--- src/rtl/bt_fhs_pkg.sv ---
// Shared types and constants for the FHS payload receive controller.
// States, packet geometry, error codes and a saturating increment.
package bt_fhs_pkg;

  typedef enum logic [1:0] {
    ST_IDLE,
    ST_START,
    ST_RECV,
    ST_CHECK
  } fhs_state_e;

  localparam logic [3:0] TYPE_FHS = 4'b0010;

  localparam int FHS_INFO_BITS = 144;
  localparam int FHS_CRC_BITS  = 16;
  localparam int FHS_PKT_BITS  =
    FHS_INFO_BITS + FHS_CRC_BITS;

  localparam logic [1:0] ERR_NONE    = 2'd0;
  localparam logic [1:0] ERR_CRC     = 2'd1;
  localparam logic [1:0] ERR_TIMEOUT = 2'd2;
  localparam logic [1:0] ERR_ABORT   = 2'd3;

  function automatic logic [7:0] sat_inc(
    input logic [7:0] v
  );
    return (v == 8'hff) ? v : v + 8'd1;
  endfunction

endpackage

--- src/rtl/fhs_rx_timer.sv ---
// Cycle counter with clear and enable; flags when LIMIT-1 is reached.
// Stops counting at the limit so it never wraps.
module fhs_rx_timer #(
  parameter int LIMIT = 1800
) (
  input  logic clk_6M,
  input  logic rst,
  input  logic clr,
  input  logic en,
  output logic expired
);

  localparam int W = $clog2(LIMIT);

  logic [W-1:0] cnt;

  assign expired = (cnt == W'(LIMIT - 1));

  always_ff @(posedge clk_6M) begin
    if (rst || clr) begin
      cnt <= '0;
    end else if (en && !expired) begin
      cnt <= cnt + W'(1);
    end
  end

endmodule

--- src/rtl/fhs_rx_ctrl.sv ---
// FHS payload receive sequencer: start, bit count, CRC verdict.
// Commit pulse latches captured FHS fields downstream.
module fhs_rx_ctrl
  import bt_fhs_pkg::*;
#(
  parameter int TIMEOUT = 1800
) (
  input  logic       clk_6M,
  input  logic       rst,
  input  logic       fhs_en,
  input  logic       hdr_done_p,
  input  logic       hdr_ok,
  input  logic [3:0] hdr_type,
  input  logic       daten,
  input  logic       py_datvalid_p,
  input  logic       crc_ok,
  input  logic       rx_abort,
  output logic       dec_py_st_p,
  output logic       dec_py_period,
  output logic       rxfhs,
  output logic       crc_init_p,
  output logic       fhs_busy,
  output logic [7:0] bitcnt,
  output logic       fhs_commit_p,
  output logic       fhs_err_p,
  output logic [1:0] fhs_err_code,
  output logic [7:0] fhs_ok_cnt,
  output logic [7:0] fhs_err_cnt
);

  fhs_state_e state;

  logic       tmr_exp;
  logic       hdr_hit;
  logic       bit_p;
  logic       last_bit;
  logic       abort_hit;
  logic       fail;
  logic [1:0] fail_code;

  fhs_rx_timer #(
    .LIMIT (TIMEOUT)
  ) u_timer (
    .clk_6M  (clk_6M),
    .rst     (rst),
    .clr     (state == ST_START),
    .en      (state == ST_RECV),
    .expired (tmr_exp)
  );

  assign bit_p = daten & py_datvalid_p;

  assign hdr_hit = (state == ST_IDLE)
    & hdr_done_p & hdr_ok & fhs_en
    & (hdr_type == TYPE_FHS);

  assign abort_hit = rx_abort
    & (state != ST_IDLE);

  assign last_bit = (state == ST_RECV)
    & bit_p & ~rx_abort
    & (bitcnt == 8'(FHS_PKT_BITS - 1));

  // Abort outranks the last bit, which outranks timeout.
  assign fail = abort_hit
    | ((state == ST_RECV) & ~last_bit & tmr_exp)
    | ((state == ST_CHECK) & ~crc_ok);

  assign fail_code = abort_hit ? ERR_ABORT
    : (state == ST_CHECK) ? ERR_CRC
    : ERR_TIMEOUT;

  always_ff @(posedge clk_6M) begin
    if (rst) begin
      state         <= ST_IDLE;
      dec_py_st_p   <= 1'b0;
      crc_init_p    <= 1'b0;
      dec_py_period <= 1'b0;
      rxfhs         <= 1'b0;
      fhs_busy      <= 1'b0;
      bitcnt        <= 8'd0;
      fhs_commit_p  <= 1'b0;
      fhs_err_p     <= 1'b0;
      fhs_err_code  <= ERR_NONE;
      fhs_ok_cnt    <= 8'd0;
      fhs_err_cnt   <= 8'd0;
    end else begin
      dec_py_st_p  <= 1'b0;
      crc_init_p   <= 1'b0;
      fhs_commit_p <= 1'b0;
      fhs_err_p    <= 1'b0;
      if (hdr_hit) begin
        bitcnt <= 8'd0;
      end else if (last_bit ||
          (state == ST_RECV && bit_p
           && !rx_abort)) begin
        bitcnt <= bitcnt + 8'd1;
      end
      if (fail) begin
        state         <= ST_IDLE;
        fhs_busy      <= 1'b0;
        dec_py_period <= 1'b0;
        rxfhs         <= 1'b0;
        fhs_err_p     <= 1'b1;
        fhs_err_code  <= fail_code;
        fhs_err_cnt   <= sat_inc(fhs_err_cnt);
      end else begin
        unique case (state)
          ST_IDLE: begin
            if (hdr_hit) begin
              state        <= ST_START;
              dec_py_st_p  <= 1'b1;
              crc_init_p   <= 1'b1;
              fhs_busy     <= 1'b1;
              fhs_err_code <= ERR_NONE;
            end
          end
          ST_START: begin
            state         <= ST_RECV;
            dec_py_period <= 1'b1;
            rxfhs         <= 1'b1;
          end
          ST_RECV: begin
            if (last_bit) begin
              state         <= ST_CHECK;
              dec_py_period <= 1'b0;
              rxfhs         <= 1'b0;
            end
          end
          ST_CHECK: begin
            state        <= ST_IDLE;
            fhs_busy     <= 1'b0;
            fhs_commit_p <= 1'b1;
            fhs_ok_cnt   <= sat_inc(fhs_ok_cnt);
          end
        endcase
      end
    end
  end

endmodule
--- config.mk ---
export PLATFORM = asap7
export DESIGN_NAME = fhs_rx_ctrl
export DESIGN_NICKNAME = d
export VERILOG_FILES = /design/src/rtl/bt_fhs_pkg.sv /design/src/rtl/fhs_rx_timer.sv /design/src/rtl/fhs_rx_ctrl.sv
export SDC_FILE = /design/constraint.sdc
export NUM_CORES = 1
export LEC_CHECK = 0
export ABC_AREA = 0
export BUFFER_PORTS_ARGS = -buffer_cell BUFx2_ASAP7_75t_R
export CAP_MARGIN = 40
export CORE_UTILIZATION = 51
export CORNER = TC
export CTS_CLUSTER_SIZE = 25
export DETAILED_ROUTE_END_ITERATION = 12
export HOLD_SLACK_MARGIN = 15.0
export PLACE_DENSITY = 0.76
export RECOVER_POWER = 50
export SLEW_MARGIN = 20
export SYNTH_ARGS = -nofsm -noshare
export SYNTH_HDL_FRONTEND = slang
export SYNTH_SLANG_ARGS = --single-unit
--- constraint.sdc ---
# times in ps, capacitances in fF
create_clock -name clk_6M -period 290 [get_ports clk_6M]
set_input_delay 43.5 -clock clk_6M [delete_from_list [all_inputs] [get_ports clk_6M]]
set_output_delay 43.5 -clock clk_6M [all_outputs]
set_load 0.5 [all_outputs]
--- asap7_excerpts/config.mk ---
# Some lines of asap7/config.mk
# A value set with ?= is a default, which the design's own settings replace.
export DONT_USE_CELLS          = *x1p*_ASAP7* *xp*_ASAP7*
export DONT_USE_CELLS          += SDF* ICG*
export PLACE_DENSITY ?= 0.60
export MIN_ROUTING_LAYER       ?= M2
export MIN_CLK_ROUTING_LAYER   ?= M4
export MAX_ROUTING_LAYER       ?= M7
--- asap7_excerpts/tech.lef ---
# Some lines of asap7/lef/asap7_tech_1x_201209.lef
LAYER M2
  TYPE ROUTING ;
  DIRECTION HORIZONTAL ;
  WIDTH 0.018 ;
  PITCH 0.045 0.036 ;
END M2
LAYER M3
  TYPE ROUTING ;
  DIRECTION VERTICAL ;
  PITCH 0.036 ;
  WIDTH 0.018 ;
END M3
LAYER M4
  TYPE ROUTING ;
  DIRECTION HORIZONTAL ;
  PITCH 0.048 ;
  WIDTH 0.024 ;
END M4
LAYER M5
  TYPE ROUTING ;
  DIRECTION VERTICAL ;
  PITCH 0.048 ;
  WIDTH 0.024 ;
END M5
LAYER M6
  TYPE ROUTING ;
  DIRECTION HORIZONTAL ;
  PITCH 0.064 ;
  WIDTH 0.032 ;
END M6
LAYER M7
  TYPE ROUTING ;
  DIRECTION VERTICAL ;
  PITCH 0.064 ;
  WIDTH 0.032 ;
  TYPE ROUTING ;
  DIRECTION VERTICAL ;
END M7
# Some lines of asap7/lef/asap7sc7p5t_28_R_1x_220121a.lef
SITE asap7sc7p5t
  CLASS CORE ;
  SIZE 0.054 BY 0.270 ;
END asap7sc7p5t
--- asap7_excerpts/setRC.tcl ---
# Some lines of asap7/setRC.tcl
# kohm/um and fF/um, for estimates until the routed wires are extracted.
set_layer_rc -layer M2 -resistance 4.62311E-02 -capacitance 1.84542E-01
set_layer_rc -layer M3 -resistance 3.63251E-02 -capacitance 1.53955E-01
set_layer_rc -layer M4 -resistance 2.03083E-02 -capacitance 1.89434E-01
set_layer_rc -layer M5 -resistance 1.93005E-02 -capacitance 1.71593E-01
set_layer_rc -layer M6 -resistance 1.18619E-02 -capacitance 1.76146E-01
set_layer_rc -layer M7 -resistance 1.25311E-02 -capacitance 1.47030E-01
set_wire_rc -signal -resistance 3.23151E-02 -capacitance 1.73323E-01
set_wire_rc -clock -resistance 5.13971E-02 -capacitance 1.44549E-01
--- asap7_excerpts/cells.lib ---
/* An excerpt, not the whole library; the values are those that the flow read. Cells: for some kinds
   of gate, the type with the most instances after synthesis of the first run. It also covers part
   of the worst setup path after layout of the first run. Delay tables are given for some arcs of
   that path, cut to the rows and columns near its slews and loads. Where several tables fit an
   arc's edges, the slowest sets its delay; tables that set no delay on this path are left out.
   Units and nominal conditions, the same in each file, are given once. Everything else is left out.
   */
/* asap7/lib/NLDM/asap7sc7p5t_INVBUF_RVT_TT_nldm_220122.lib.gz */
library (asap7sc7p5t_INVBUF_RVT_TT_nldm_211120) {
  delay_model : table_lookup;
  capacitive_load_unit (1,ff);
  leakage_power_unit : "1pW";
  time_unit : "1ps";
  voltage_unit : "1V";
  input_threshold_pct_fall : 50;
  input_threshold_pct_rise : 50;
  nom_temperature : 25;
  nom_voltage : 0.7;
  output_threshold_pct_fall : 50;
  output_threshold_pct_rise : 50;
  slew_lower_threshold_pct_fall : 10;
  slew_lower_threshold_pct_rise : 10;
  slew_upper_threshold_pct_fall : 90;
  slew_upper_threshold_pct_rise : 90;
  operating_conditions (PVT_0P7V_25C) {
    process : 1;
    temperature : 25;
    voltage : 0.7;
  }
  cell (INVx1_ASAP7_75t_R) {
    area : 0.04374;
    leakage_power () {
      value : 51.1588;
    }
    pin (Y) {
      direction : output;
      function : "!A";
    }
    pin (A) {
      direction : input;
      capacitance : 0.619928;
    }
  }
}
/* asap7/lib/NLDM/asap7sc7p5t_OA_RVT_TT_nldm_211120.lib.gz */
library (asap7sc7p5t_OA_RVT_TT_nldm_211120) {
  lu_table_template (delay_template_7x7_x1) {
    variable_1 : input_net_transition;
    variable_2 : total_output_net_capacitance;
  }
  cell (OA211x2_ASAP7_75t_R) {
    area : 0.11664;
    pin (Y) {
      direction : output;
      function : "(A1 * B * C) + (A2 * B * C)";
      timing () {
        related_pin : "B";
        timing_sense : positive_unate;
        timing_type : combinational;
        when : "(A1 * A2 * C)";
        cell_fall (delay_template_7x7_x1) {
          index_1 ("20, 40");
          index_2 ("1.44, 2.88, 5.76");
          values ( \
            "40.1358, 44.159, 50.5925", \
            "47.7278, 51.6978, 58.1822" \
          );
        }
      }
    }
    pin (A1) {
      direction : input;
      capacitance : 0.488092;
    }
    pin (A2) {
      direction : input;
      capacitance : 0.516908;
    }
    pin (B) {
      direction : input;
      capacitance : 0.393812;
    }
    pin (C) {
      direction : input;
      capacitance : 0.404454;
    }
  }
  cell (OA21x2_ASAP7_75t_R) {
    area : 0.10206;
    pin (Y) {
      direction : output;
      function : "(A1 * B) + (A2 * B)";
      timing () {
        related_pin : "A2";
        timing_sense : positive_unate;
        timing_type : combinational;
        cell_fall (delay_template_7x7_x1) {
          index_1 ("10, 20, 40");
          index_2 ("2.88, 5.76, 11.52");
          values ( \
            "28.5773, 34.3032, 44.415", \
            "31.7266, 37.4671, 47.5623", \
            "37.7652, 43.53, 53.5663" \
          );
        }
      }
    }
    pin (A1) {
      direction : input;
      capacitance : 0.554684;
    }
    pin (A2) {
      direction : input;
      capacitance : 0.584891;
    }
    pin (B) {
      direction : input;
      capacitance : 0.572654;
    }
  }
}
/* asap7/lib/NLDM/asap7sc7p5t_SEQ_RVT_TT_nldm_220123.lib */
library (asap7sc7p5t_SEQ_RVT_TT_nldm_220123) {
  lu_table_template (delay_template_7x7) {
    variable_1 : input_net_transition;
    variable_2 : total_output_net_capacitance;
  }
  cell (DFFHQNx1_ASAP7_75t_R) {
    area : 0.2916;
    leakage_power () {
      value : 229.737;
    }
    pin (QN) {
      direction : output;
      function : "IQN";
      timing () {
        related_pin : "CLK";
        timing_sense : non_unate;
        timing_type : rising_edge;
        cell_fall (delay_template_7x7) {
          index_1 ("20, 40, 80");
          index_2 ("1.44, 2.88");
          values ( \
            "55.6394, 63.9543", \
            "61.2689, 69.5821", \
            "69.0054, 77.3232" \
          );
        }
      }
    }
    pin (CLK) {
      direction : input;
      capacitance : 0.474736;
    }
    pin (D) {
      direction : input;
      capacitance : 0.558822;
    }
    ff (IQN,IQNN) {
      clocked_on : "CLK";
      next_state : "!D";
    }
  }
}
/* asap7/lib/NLDM/asap7sc7p5t_SIMPLE_RVT_TT_nldm_211120.lib.gz */
library (asap7sc7p5t_SIMPLE_RVT_TT_nldm_211120) {
  lu_table_template (delay_template_7x7_x1) {
    variable_1 : input_net_transition;
    variable_2 : total_output_net_capacitance;
  }
  cell (AND3x1_ASAP7_75t_R) {
    area : 0.08748;
    leakage_power () {
      value : 100.76;
    }
    pin (Y) {
      direction : output;
      function : "(A * B * C)";
    }
    pin (A) {
      direction : input;
      capacitance : 0.589755;
    }
    pin (B) {
      direction : input;
      capacitance : 0.553015;
    }
    pin (C) {
      direction : input;
      capacitance : 0.55229;
    }
  }
  cell (NAND2x1_ASAP7_75t_R) {
    area : 0.08748;
    leakage_power () {
      value : 91.2355;
    }
    pin (Y) {
      direction : output;
      function : "(!A) + (!B)";
    }
    pin (A) {
      direction : input;
      capacitance : 0.990183;
    }
    pin (B) {
      direction : input;
      capacitance : 0.990331;
    }
  }
  cell (OR2x2_ASAP7_75t_R) {
    area : 0.08748;
    pin (Y) {
      direction : output;
      function : "(A) + (B)";
      timing () {
        related_pin : "A";
        timing_sense : positive_unate;
        timing_type : combinational;
        cell_fall (delay_template_7x7_x1) {
          index_1 ("10, 20, 40");
          index_2 ("1.44, 2.88");
          values ( \
            "24.6665, 28.09", \
            "27.2694, 30.695", \
            "31.9169, 35.3714" \
          );
        }
      }
    }
    pin (A) {
      direction : input;
      capacitance : 0.506717;
    }
    pin (B) {
      direction : input;
      capacitance : 0.520764;
    }
  }
  cell (OR3x2_ASAP7_75t_R) {
    area : 0.10206;
    pin (Y) {
      direction : output;
      function : "(A) + (B) + (C)";
      timing () {
        related_pin : "B";
        timing_sense : positive_unate;
        timing_type : combinational;
        cell_fall (delay_template_7x7_x1) {
          index_1 ("10, 20, 40");
          index_2 ("2.88, 5.76");
          values ( \
            "39.5707, 46.188", \
            "41.9452, 48.5763", \
            "46.7935, 53.415" \
          );
        }
      }
    }
    pin (A) {
      direction : input;
      capacitance : 0.59146;
    }
    pin (B) {
      direction : input;
      capacitance : 0.551112;
    }
    pin (C) {
      direction : input;
      capacitance : 0.58047;
    }
  }
  cell (OR5x1_ASAP7_75t_R) {
    area : 0.11664;
    pin (Y) {
      direction : output;
      function : "(A) + (B) + (C) + (D) + (E)";
      timing () {
        related_pin : "D";
        timing_sense : positive_unate;
        timing_type : combinational;
        cell_fall (delay_template_7x7_x1) {
          index_1 ("10, 20");
          index_2 ("1.44, 2.88");
          values ( \
            "50.3696, 57.6235", \
            "52.3726, 59.6515" \
          );
        }
      }
    }
    pin (A) {
      direction : input;
      capacitance : 0.516661;
    }
    pin (B) {
      direction : input;
      capacitance : 0.469667;
    }
    pin (C) {
      direction : input;
      capacitance : 0.468006;
    }
    pin (D) {
      direction : input;
      capacitance : 0.468636;
    }
    pin (E) {
      direction : input;
      capacitance : 0.505944;
    }
  }
}
== Cells and area after synthesis of the first run, for the excerpt's cell types ==
{| class="wikitable"
|+ Cells by type
! cell type !! count !! area (um^2)
|-
| DFFHQNx1 || 44 || 12.830
|-
| INVx1 || 40 || 1.750
|-
| AND3x1 || 27 || 2.362
|-
| NAND2x1 || 17 || 1.487
|-
| OA21x2 || 9 || 0.919
|-
| OR5x1 || 8 || 0.933
|-
| OA211x2 || 7 || 0.816
|-
| OR2x2 || 3 || 0.262
|-
| OR3x2 || 1 || 0.102
|-
| other types (21) || 121 || 12.553
|-
| total || 277 || 34.015
|}

== Worst setup path after layout of the first run, arc by arc ==
Extracted parasitics: loads include the wires, and delays are computed at the effective capacitance, not at the whole load.

* Path type: register to register
* Clock arrival at the launching flip-flop: 55.8 ps

{| class="wikitable"
|+ Arc by arc
! cell type !! pins !! transitions !! input wire delay (ps) !! input transition (ps) !! load capacitance (fF) !! cell delay (ps)
|-
| DFFHQNx1 || CLK -> QN || rise -> fall || 0.0 || 42.1 || 2.21 || 66.1
|-
| OR2x2 || A -> Y || fall -> fall || 0.2 || 31.0 || 1.27 || 29.4
|-
| OR5x1 || D -> Y || fall -> fall || 0.1 || 10.8 || 2.65 || 56.5
|-
| OR3x2 || B -> Y || fall -> fall || 0.2 || 30.6 || 5.26 || 49.7
|-
| OA21x2 || A2 -> Y || fall -> fall || 0.4 || 28.8 || 6.11 || 40.3
|-
| OA211x2 || B -> Y || fall -> fall || 0.4 || 28.3 || 0.60 || 40.9
|}

* Arrival: 340.1 ps
* Data required time: 349.8 ps
* Setup slack: 9.7 ps

==> reports/summary.md, run 1 <==
### Critical path
* launching point of the worst reg2reg path: u_timer.cnt[8]$_SDFFE_PP0P_
* crit path max fanout: 8
* Critical Path Start: u_timer.cnt[8]$_SDFFE_PP0P_
* CP required: 350 ps
* type of the setup path with the least slack: reg2reg
* startpoint type of the worst setup path: register
* worst path arrival time: 340 ps
* nature of the critical path endpoint: register
* FF-to-FF path depth: 5

### Power
* power density over the cells: 7375 mW/mm^2
* power consumption: 0.3004 mW
* share of power burned in the clock network: 29.9%
* part of the power in registers: 61.1%
* switching share of power: 27.12%
* design internal power: 0.2189 mW
* Switching Power: 0.08147 mW
* fraction of power consumed by combinational cells: 8.9%
* Peak VDD IR: 0.002556 V
* leakage: 41.49 nW

### Floorplanning
* count of pins on the block boundary: 46
* initial core utilization: 53.63%
* area of the core: 63.42 um^2
* height of the chip: 10.17 um
* Cell Rows: 29
* Die Wd: 10.17 um
* Total Die Area: 103.3 um^2

### STA
* Setup-failing EPs final: 0
* Tightest Pin Transition: 120.3 ps
* Post-Route Setup TNS: 0 ps
* period utilisation layout: 96.65%
* highest achievable clock rate: 3.568 GHz
* setup repair after global routing missed its margin: no
* clock period minus worst slack: 280.3 ps
* final worst clock skew: 6.656 ps
* count of endpoints failing hold in the final timing report: 0
* Slew Limit Headroom: 62.40%
* Final Max Slew Viols: 0

### CTS
* H-tree levels: 2
* number of buffers inserted during clock tree synthesis: 5
* Clock Latency Late Sink: 57 ps
* number of buffers on the longest clock path: 2
* TritonCTS clock tree: built
* number of sinks driven by the clock tree: 44
* Resized cells post-CTS: 0
* Post-CTS Setup Inserts: 0
* clock root buffer: BUFx2
* clock-pin slew of the registers on the worst-case setup and hold paths: 48 ps

### GRT
* pin count of the biggest net entering global routing: 20
* wire length of the first global-routing pass: 1047 um
* vias in the first global route: 2518
* combined global-route utilization of all metal layers: 7.739%
* overflow left after global routing: 0

### Place
* dpl hpwl: 488.2 um
* IO buf count: 45
* final weighted congestion in routability-driven placement: 0.5506
* area after detailed placement: 40.18 um^2

### Drt
* drt via density: 6.613
* per-cell routed wire length: 1.561 um
* via count of the routed design: 2652
* Pre-Repair DR Iteration Count: 4
* wire length on M3: 294 um
* M4 routed wirelength: 60 um
* antenna-violating nets left: 0
* number of remaining DRC errors: 0
* detailed-routing wirelength on M2: 244 um
* number of design-rule violations left by the first detailed-router iteration: 45
* Routed WL: 626 um

### Logic synthesis
* post-synth net total: 290
* number of warnings reported in the yosys synthesis log: 1
* sequential element share of the synthesized area: 37.72%
* mean area per synthesized cell: 0.1228 um^2
* flop and latch count out of synthesis: 44
* number of distinct library cells after synthesis: 30
* mapped cell area: 34.02 um^2
* synthesized instance count: 277

### Worst hold path
* type of the most critical hold path: in2reg
* count of cells along the worst hold path: 3
* launch instance of the worst min-delay path: rst

### Finish
* Finished Core Util: 64.23%
* final-stage net count: 355
* final-layout fill cell count: 368
* antenna diode count: 0
* synthesis-to-layout area growth: 19.76%
* total non-filler cell area in the finished layout: 40.74 um^2
* layout cell share with drive strength beyond 1: 37.32%

### Run
* max-cap violations: 0

### Run status
* outcome: finished clean

## worst max-delay path, stage by stage, from the launching register on
cell and delay (ps):
DFFHQNx1 66, OR2x2 29, OR5x1 57, OR3x2 50
OA21x2 40, OA211x2 41
## per-stage QoR
step	hold WS, ps	instances	worst slack, ps
3_5_place_dp	55.26	392	10.67
2_1_floorplan	52.82	277	7.495
4_1_cts	17.48	401	7.902
5_1_grt	16.56	401	2.815
6_report	17.93	401	9.728
3_3_place_gp	55.25	392	14.70
## cell usage after synthesis
library cell | number | share of area (%)
DFFHQNx1 | 44 | 38
INVx1 | 40 | 5.1
AND3x1 | 27 | 6.9
NAND2x1 | 17 | 4.4
AND2x2 | 16 | 4.1
NOR2x1 | 15 | 3.9
OR3x1 | 14 | 3.6
OR4x1 | 14 | 4.2
BUFx2 | 12 | 2.6
OA21x2 | 9 | 2.7
OR5x1 | 8 | 2.7
AND4x1 | 7 | 2.1
OA211x2 | 7 | 2.4
OAI21x1 | 7 | 2.4
XNOR2x2 | 7 | 3.3
AO21x1 | 5 | 1.3
NOR3x1 | 5 | 2.4
AO221x1 | 3 | 1.3
OR2x2 | 3 | 0.77
XOR2x2 | 3 | 1.4
AND5x1 | 2 | 0.69
AO32x1 | 2 | 0.69
BUFx3 | 2 | 0.51
OAI22x1 | 2 | 0.86
AO22x1 | 1 | 0.39
AOI21x1 | 1 | 0.34
AOI22x1 | 1 | 0.43
BUFx4f | 1 | 0.34
INVx2 | 1 | 0.17
OR3x2 | 1 | 0.30
## kinds of logic (layout without fill, tap and decap cells)
kind of cell	count (synthesis)	after routing	share of synthesized area, %
flops	44	44	37.72
buf+inv	56	122	8.744
xor+xnor	10	10	4.715
simple gates	129	129	36.05
compound gates	38	38	12.77
## registers in the layout (all words and copies together) (netlist names), 2 cells and up
| register | count |
|---|---|
| u_timer.cnt | 11 |
| bitcnt | 8 |
| fhs_err_cnt | 8 |
| fhs_ok_cnt | 8 |
| fhs_err_code | 2 |
| state | 2 |
## layer usage
| metal | GRT usage (%) | share of wire [%] |
|---|---|---|
| M5 | 2.729 | 4.3 |
| M2 | 17.12 | 39 |
| M4 | 2.458 | 9.6 |
| M6 | 0 | 0 |
| M7 | 0 | 0 |
| M3 | 15.42 | 47 |
## final cells by class
cell class              instances  area, um^2  area share [%]
inverters                      41       1.808           4.438
clock inverters                 3      0.2770          0.6800
clock buffers                   5      0.3645          0.8948
repair buffers                 73       5.555           13.64
multi-input cells             177       18.21           44.70
well taps                      58       1.691           4.152
flip-flops and latches         44       12.83           31.50
## cells in the final DEF (no fill, tap or decap)
cell	Yosys	final
OA211x2	7	7
INVx5	0	2
NOR3x1	5	5
OA21x2	9	9
AO22x1	1	1
INVx2	1	1
AO221x1	3	3
AOI21x1	1	1
INVx3	0	1
OR2x2	3	3
AND4x1	7	7
AND2x2	16	16
OAI21x1	7	7
NOR2x1	15	15
XOR2x2	3	3
OAI22x1	2	2
DFFHQNx1	44	44
OR4x1	14	14
AOI22x1	1	1
OR3x2	1	1
XNOR2x2	7	7
AO32x1	2	2
INVx1	40	40
AND5x1	2	2
AO21x1	5	5
AND3x1	27	27
NAND2x1	17	17
OR5x1	8	8
BUFx2	12	62
OR3x1	14	14
BUFx3	2	16
## path summary, 6_finish.rpt
kind	to	slack (ps)
worst min-delay path	fhs_ok_cnt[7]$_SDFFE_PP0P_	18
worst max-delay path	state[1]$_SDFFE_PP0P_	10
worst min register to register	fhs_ok_cnt[7]$_SDFFE_PP0P_	55
worst max register to register	state[1]$_SDFFE_PP0P_	10
## what timing repair did
action | in CTS | in global routing
endpoints found under the hold margin | 2 | 0
setup endpoints to repair | 0 | 0
hold buffers | 1 | 0
## power groups by stage
stage,sequential [mW],combinational (mW),clock (mW)
6_report,0.184,0.0269,0.0899
4_1_cts,0.184,0.0277,0.0903
2_1_floorplan,0.194,0.0158,0
5_1_grt,0.184,0.0281,0.0953
3_5_place_dp,0.192,0.0274,0
3_3_place_gp,0.192,0.0273,0
Note: power is estimated with default switching activity, not from simulation.
==> run 2: changes to the inputs <==
--- a/config.mk
+++ b/config.mk
@@ -6,8 +6,8 @@
 export NUM_CORES = 1
 export LEC_CHECK = 0
-export ABC_AREA = 0
+export ABC_AREA = 1
 export BUFFER_PORTS_ARGS = -buffer_cell BUFx2_ASAP7_75t_R
 export CAP_MARGIN = 40
-export CORE_UTILIZATION = 51
+export CORE_UTILIZATION = 52
 export CORNER = TC
 export CTS_CLUSTER_SIZE = 25
==> constraint.sdc (replaced) <==
# times in ps, capacitances in fF
create_clock -name clk_6M -period 290 [get_ports clk_6M]
set_input_delay 72.5 -clock clk_6M [delete_from_list [all_inputs] [get_ports clk_6M]]
set_output_delay 72.5 -clock clk_6M [all_outputs]
set_load 0.5 [all_outputs]
==> run 2 against run 1 <==
Power fell by 5.9%. Count of clock-buffer cells in the layout rose by 2. Critical path type unchanged. Wire length fell by 8.1%. Clock skew fell by 1.4 ps. Flip-flop and latch count did not move. Final cell count rose by 5.2%. Non-clock buffer count fell by 17.
==> reports/summary.md, run 2 <==
### CTS
* number of buffers inserted during clock tree synthesis: 5
* Post-CTS Setup Inserts: 0
* Resized cells post-CTS: 0
* number of sinks driven by the clock tree: 44
* TritonCTS clock tree: built
* number of hold buffers added after CTS: 0
* clock-pin slew of the registers on the worst-case setup and hold paths: 38 ps
* number of buffers on the longest clock path: 2
* H-tree levels: 2
* clock root buffer: BUFx2
* Clock Latency Late Sink: 54 ps

### GRT
* vias in the first global route: 2399
* wire length of the first global-routing pass: 988 um
* overflow left after global routing: 0
* combined global-route utilization of all metal layers: 6.516%
* pin count of the biggest net entering global routing: 20

### Floorplanning
* Die Wd: 10.71 um
* Total Die Area: 114.7 um^2
* Cell Rows: 31
* height of the chip: 10.71 um
* area of the core: 72.32 um^2
* initial core utilization: 54.58%
* count of pins on the block boundary: 46

### Finish
* most common cell after layout, fill and taps aside: INVx1
* Top reg by flops: u_timer.cnt
* synthesis-to-layout area growth: 13.08%
* layout cell share with drive strength beyond 1: 31.67%
* final-stage net count: 373
* most frequent cells in the layout: INVx1 (56), BUFx2 (53), DFFHQNx1 (44)
* total non-filler cell area in the finished layout: 44.63 um^2
* antenna diode count: 0
* number of flip-flops in the largest register: 11
* Finished Core Util: 61.71%
* non-filler instance count after layout: 422

### Logic synthesis
* fraction of synthesized cell area taken by the top area cell type: 32.51%
* Most used DFF post-synth: DFFHQNx1
* number of warnings reported in the yosys synthesis log: 1
* sequential element share of the synthesized area: 32.51%
* top area cells in the synthesized netlist: DFFHQNx1 (33%), AOI21x1 (8.9%), INVx1 (5.5%), NAND3x1 (5.3%), XOR2x2 (5.3%)
* synthesized instance count: 307
* number of distinct library cells after synthesis: 30
* flop and latch count out of synthesis: 44
* most instantiated library cell after synthesis: INVx1
* Yosys top cell by area: DFFHQNx1
* Async SR Flop Fraction: 0%
* leading cell types by count after synthesis: INVx1 (50), DFFHQNx1 (44), AOI21x1 (30)
* mean area per synthesized cell: 0.1286 um^2
* mapped cell area: 39.47 um^2
* post-synth net total: 320

### Power
* leakage: 41.79 nW
* power density over the cells: 6333 mW/mm^2
* Peak VDD IR: 0.001790 V

### Place
* area after detailed placement: 44.24 um^2
* final weighted congestion in routability-driven placement: 0.5277
* number of cells in the design after placement: 415
* IO buf count: 45
* dpl hpwl: 456.9 um

### STA
* highest achievable clock rate: 3.652 GHz
* Slew Limit Headroom: 74.13%
* Final Max Slew Viols: 0
* period utilisation layout: 94.42%
* clock period minus worst slack: 273.8 ps
* Post-Route Setup TNS: 0 ps
* final worst clock skew: 5.216 ps
* count of endpoints failing hold in the final timing report: 0
* setup repair after global routing missed its margin: no
* Tightest Pin Transition: 82.77 ps
* Setup-failing EPs final: 0

### Drt
* drt via density: 6.066
* Pre-Repair DR Iteration Count: 2
* antenna-violating nets left: 0
* via count of the routed design: 2560
* number of design-rule violations left by the first detailed-router iteration: 42
* number of remaining DRC errors: 0
* per-cell routed wire length: 1.363 um
* Routed WL: 575 um

### Critical path
* slack of the worst reg-to-reg path: 16 ps
* CP required: 332 ps
* Critical R2R Capture: u_timer.cnt[0]$_SDFFE_PP0P_
* endpoint of the worst setup timing path: u_timer.cnt[0]$_SDFFE_PP0P_
* nature of the critical path endpoint: register
* startpoint type of the worst setup path: register
* worst path arrival time: 316 ps
* crit path max fanout: 10
* Critical Path Start: state[1]$_SDFFE_PP0P_
* FF-to-FF path depth: 7
* type of the setup path with the least slack: reg2reg
* launching point of the worst reg2reg path: state[1]$_SDFFE_PP0P_

### Run status
* outcome: finished clean

### Worst hold path
* type of the most critical hold path: in2reg
* count of cells along the worst hold path: 4

### Run
* max-cap violations: 0

## run 2: stage by stage
stage	hold slack [ps]	setup WS, ps	power [mW]
final	43.50	16.18	0.2827
after global routing	41.80	8.019	0.2895
after CTS	42.09	23.16	0.2852
after detailed placement	61.50	22.63	0.2014
after global placement	60.55	25.32	0.2013
after floorplan	58.92	32.92	0.1971
## run 2: metal layers
metal	vias up	GRT usage, %	routed length, um
M1	1074	-	-
M2	1372	13.93	233
M3	85	12.63	275
M4	29	3.137	44
M5	0	2.138	21
M6	0	0	0
M7	-	0	0
## run 2: report_power, final
part           switching [mW]  internal, mW
sequential           0.000350         0.178
clock                  0.0547        0.0355
combinational         0.00856       0.00511
## run 2: cells by family (layout without fill, tap and decap cells)
family	Yosys count	count (layout)	synth area share [%]
buffers and inverters	68	121	10.16
xor gates and xnor gates	14	14	5.689
and+or+nand+nor	107	107	30.96
AOI/OAI and AO/OA	74	74	20.69
DFF	44	44	32.51
## run 2: worst min-delay path by stage
stage	startpoint	endpoint	slack (ps)
6_report	crc_ok	fhs_err_code[0]$_SDFFE_PP0P_	43
5_1_grt	crc_ok	fhs_err_code[0]$_SDFFE_PP0P_	42
4_1_cts	crc_ok	fhs_err_code[0]$_SDFFE_PP0P_	42
3_5_place_dp	u_timer.cnt[1]$_SDFFE_PP0P_	u_timer.cnt[1]$_SDFFE_PP0P_	62
3_3_place_gp	u_timer.cnt[1]$_SDFFE_PP0P_	u_timer.cnt[1]$_SDFFE_PP0P_	61
2_1_floorplan	u_timer.cnt[1]$_SDFFE_PP0P_	u_timer.cnt[1]$_SDFFE_PP0P_	59
## run 2: critical path: stages (launching register included)
cell and delay [ps]:
DFFHQNx1 80, INVx2 17, NAND2x1 27, INVx1 22, BUFx3 31, AND2x4 35
NAND2x2 16, AND3x2 28
## run 2: final cells by class
| type | instances | area [um^2] |
|---|---|---|
| sequential | 44 | 12.83 |
| clock buffer | 7 | 0.6415 |
| inverter | 58 | 2.566 |
| tap | 62 | 1.808 |
| multi-input combinational | 195 | 22.51 |
| timing repair buffer | 56 | 4.272 |
| fill | 393 | 27.69 |
==> run 3: changes to the inputs <==
Settings changed: CTS_BUF_LIST set to BUFx8_ASAP7_75t_R BUFx16f_ASAP7_75t_R.
==> run 3 against run 2 <==
Wire length shrank 0.17%. Clock skew down 2.7 ps. Combinational power is 3% higher. Setup slack gained 6.4 ps. Maximum frequency increased by 2.4%. Flip-flop and latch count stayed put. Non-clock buffer count stayed put. Final cell count did not move. Core utilization is 0.67 points higher. Critical path depth stayed put. Power up 11%. Critical endpoint unchanged.
==> reports/summary.md, run 3 (same netlist as run 2, synthesis figures left out) <==
### Drt
* Routed WL: 574 um
* number of remaining DRC errors: 0
* number of design-rule violations left by the first detailed-router iteration: 37
* per-cell routed wire length: 1.360 um
* wire length on M3: 274 um
* Pre-Repair DR Iteration Count: 2
* detailed-routing wirelength on M2: 232 um
* antenna-violating nets left: 0
* drt via density: 6.052
* via count of the routed design: 2554
* highest routed metal layer: M5
* M4 routed wirelength: 44 um

### Critical path
* nature of the critical path endpoint: register
* crit path max fanout: 10
* worst path arrival time: 304 ps
* Cell Chain, Critical Path: INVx1 -> NAND2x2 -> INVx1 -> BUFx3 -> AND2x4 -> NAND2x2 -> AND3x2
* critical path's largest stage delay: 71 ps
* Critical Path Start: state[1]$_SDFFE_PP0P_
* cell with the largest stage delay on the worst path: DFFHQNx1
* launching point of the worst reg2reg path: state[1]$_SDFFE_PP0P_
* startpoint type of the worst setup path: register
* type of the setup path with the least slack: reg2reg
* CP required: 326 ps
* slack of the worst reg-to-reg path: 23 ps
* number of buffer and inverter instances along the worst setup path: 3
* Top delay family on crit path: simple AND/OR/NAND/NOR gates

### Floorplanning
* Cell Rows: 31
* initial core utilization: 54.58%
* area of the core: 72.32 um^2
* Die Wd: 10.71 um
* height of the chip: 10.71 um
* Total Die Area: 114.7 um^2
* count of pins on the block boundary: 46

### CTS
* number of buffers on the longest clock path: 2
* clock-pin slew of the registers on the worst-case setup and hold paths: 16 ps
* number of hold buffers added after CTS: 0
* Resized cells post-CTS: 0
* Clock Latency Late Sink: 48 ps
* number of buffers inserted during clock tree synthesis: 5
* number of sinks driven by the clock tree: 44
* Post-CTS Setup Inserts: 0
* H-tree levels: 2
* clock root buffer: BUFx8
* TritonCTS clock tree: built

### Finish
* Top reg by flops: u_timer.cnt
* antenna diode count: 0
* most common cell after layout, fill and taps aside: INVx1
* final-layout fill cell count: 391
* number of flip-flops in the largest register: 11
* total non-filler cell area in the finished layout: 45.11 um^2
* final-stage net count: 373
* most frequent cells in the layout: INVx1 (56), BUFx2 (47), DFFHQNx1 (44)
* synthesis-to-layout area growth: 14.30%
* layout cell share with drive strength beyond 1: 32.22%

### STA
* Slew Limit Headroom: 74.16%
* Final Max Slew Viols: 0
* Post-Route Setup TNS: 0 ps
* highest achievable clock rate: 3.739 GHz
* clock period minus worst slack: 267.4 ps
* Setup-failing EPs final: 0
* setup repair after global routing missed its margin: no
* final worst clock skew: 2.474 ps
* period utilisation layout: 92.22%
* count of endpoints failing hold in the final timing report: 0
* Tightest Pin Transition: 82.69 ps

### Place
* IO buf count: 45
* dpl hpwl: 456.9 um
* final weighted congestion in routability-driven placement: 0.5277
* area after detailed placement: 44.24 um^2

### Power
* switching share of power: 21.30%
* part of the power in registers: 57.8%
* power density over the cells: 6940 mW/mm^2
* design internal power: 0.2463 mW
* leakage: 42.56 nW
* share of power burned in the clock network: 37.7%
* fraction of power consumed by combinational cells: 4.5%
* Switching Power: 0.06669 mW
* Peak VDD IR: 0.002641 V

### GRT
* pin count of the biggest net entering global routing: 20
* vias in the first global route: 2398
* wire length of the first global-routing pass: 991 um
* combined global-route utilization of all metal layers: 6.573%
* overflow left after global routing: 0

### Run
* max-cap violations: 0

### Worst hold path
* type of the most critical hold path: in2reg
* launch instance of the worst min-delay path: crc_ok

### Run status
* outcome: finished clean

-- run 3: power groups by stage --
stage	clock, mW	combinational, mW	sequential, mW
finish	0.118	0.0141	0.181
global route	0.125	0.0148	0.181
CTS	0.120	0.0143	0.181
detailed placement	0	0.0142	0.187
global placement	0	0.0141	0.187
floorplan	0	0.00992	0.187
-- run 3: layer usage --
metal  up-vias  track usage, %
M1        1074               -
M2        1363           13.96
M3          89           12.69
M4          28           3.137
M5           0           2.363
M6           0               0
M7           -               0
-- run 3: worst min-delay path: cells and delay by family --
family                 cells  cell delay (ps)
AOI/OAI and AO/OA          2               20
buffers and inverters      2               24
-- run 3: layout make-up --
| cell class | instances | area, um^2 | area share (%) |
|---|---|---|---|
| timing repair buffer | 56 | 4.272 | 9.470 |
| inverter | 58 | 2.595 | 5.753 |
| tap | 62 | 1.808 | 4.008 |
| sequential | 44 | 12.83 | 28.44 |
| multi-input combinational | 195 | 22.63 | 50.16 |
| clock inverter | 2 | 0.1021 | 0.2262 |
| clock buffer | 5 | 0.8748 | 1.939 |
-- run 3: per-stage QoR --
stage / total power [mW] / instances / util (%) / setup slack (ps) / hold WS [ps]
2_1_floorplan: 0.1971 / 307 / - / 32.92 / 58.92
3_3_place_gp: 0.2013 / 415 / 61.17 / 25.32 / 60.55
3_5_place_dp: 0.2014 / 415 / 61.17 / 22.63 / 61.50
4_1_cts: 0.3150 / 422 / 62.52 / 29.65 / 55.41
5_1_grt: 0.3207 / 422 / 62.38 / 12.97 / 56.29
6_report: 0.3131 / 422 / 62.38 / 22.57 / 55.65
-- run 3: path summary, 6_finish.rpt --
check,end,cells after the start
max,u_timer.cnt[0]$_SDFFE_PP0P_,7
min,fhs_err_code[0]$_SDFFE_PP0P_,4
max reg2reg,u_timer.cnt[0]$_SDFFE_PP0P_,7
min reg2reg,u_timer.cnt[1]$_SDFFE_PP0P_,1
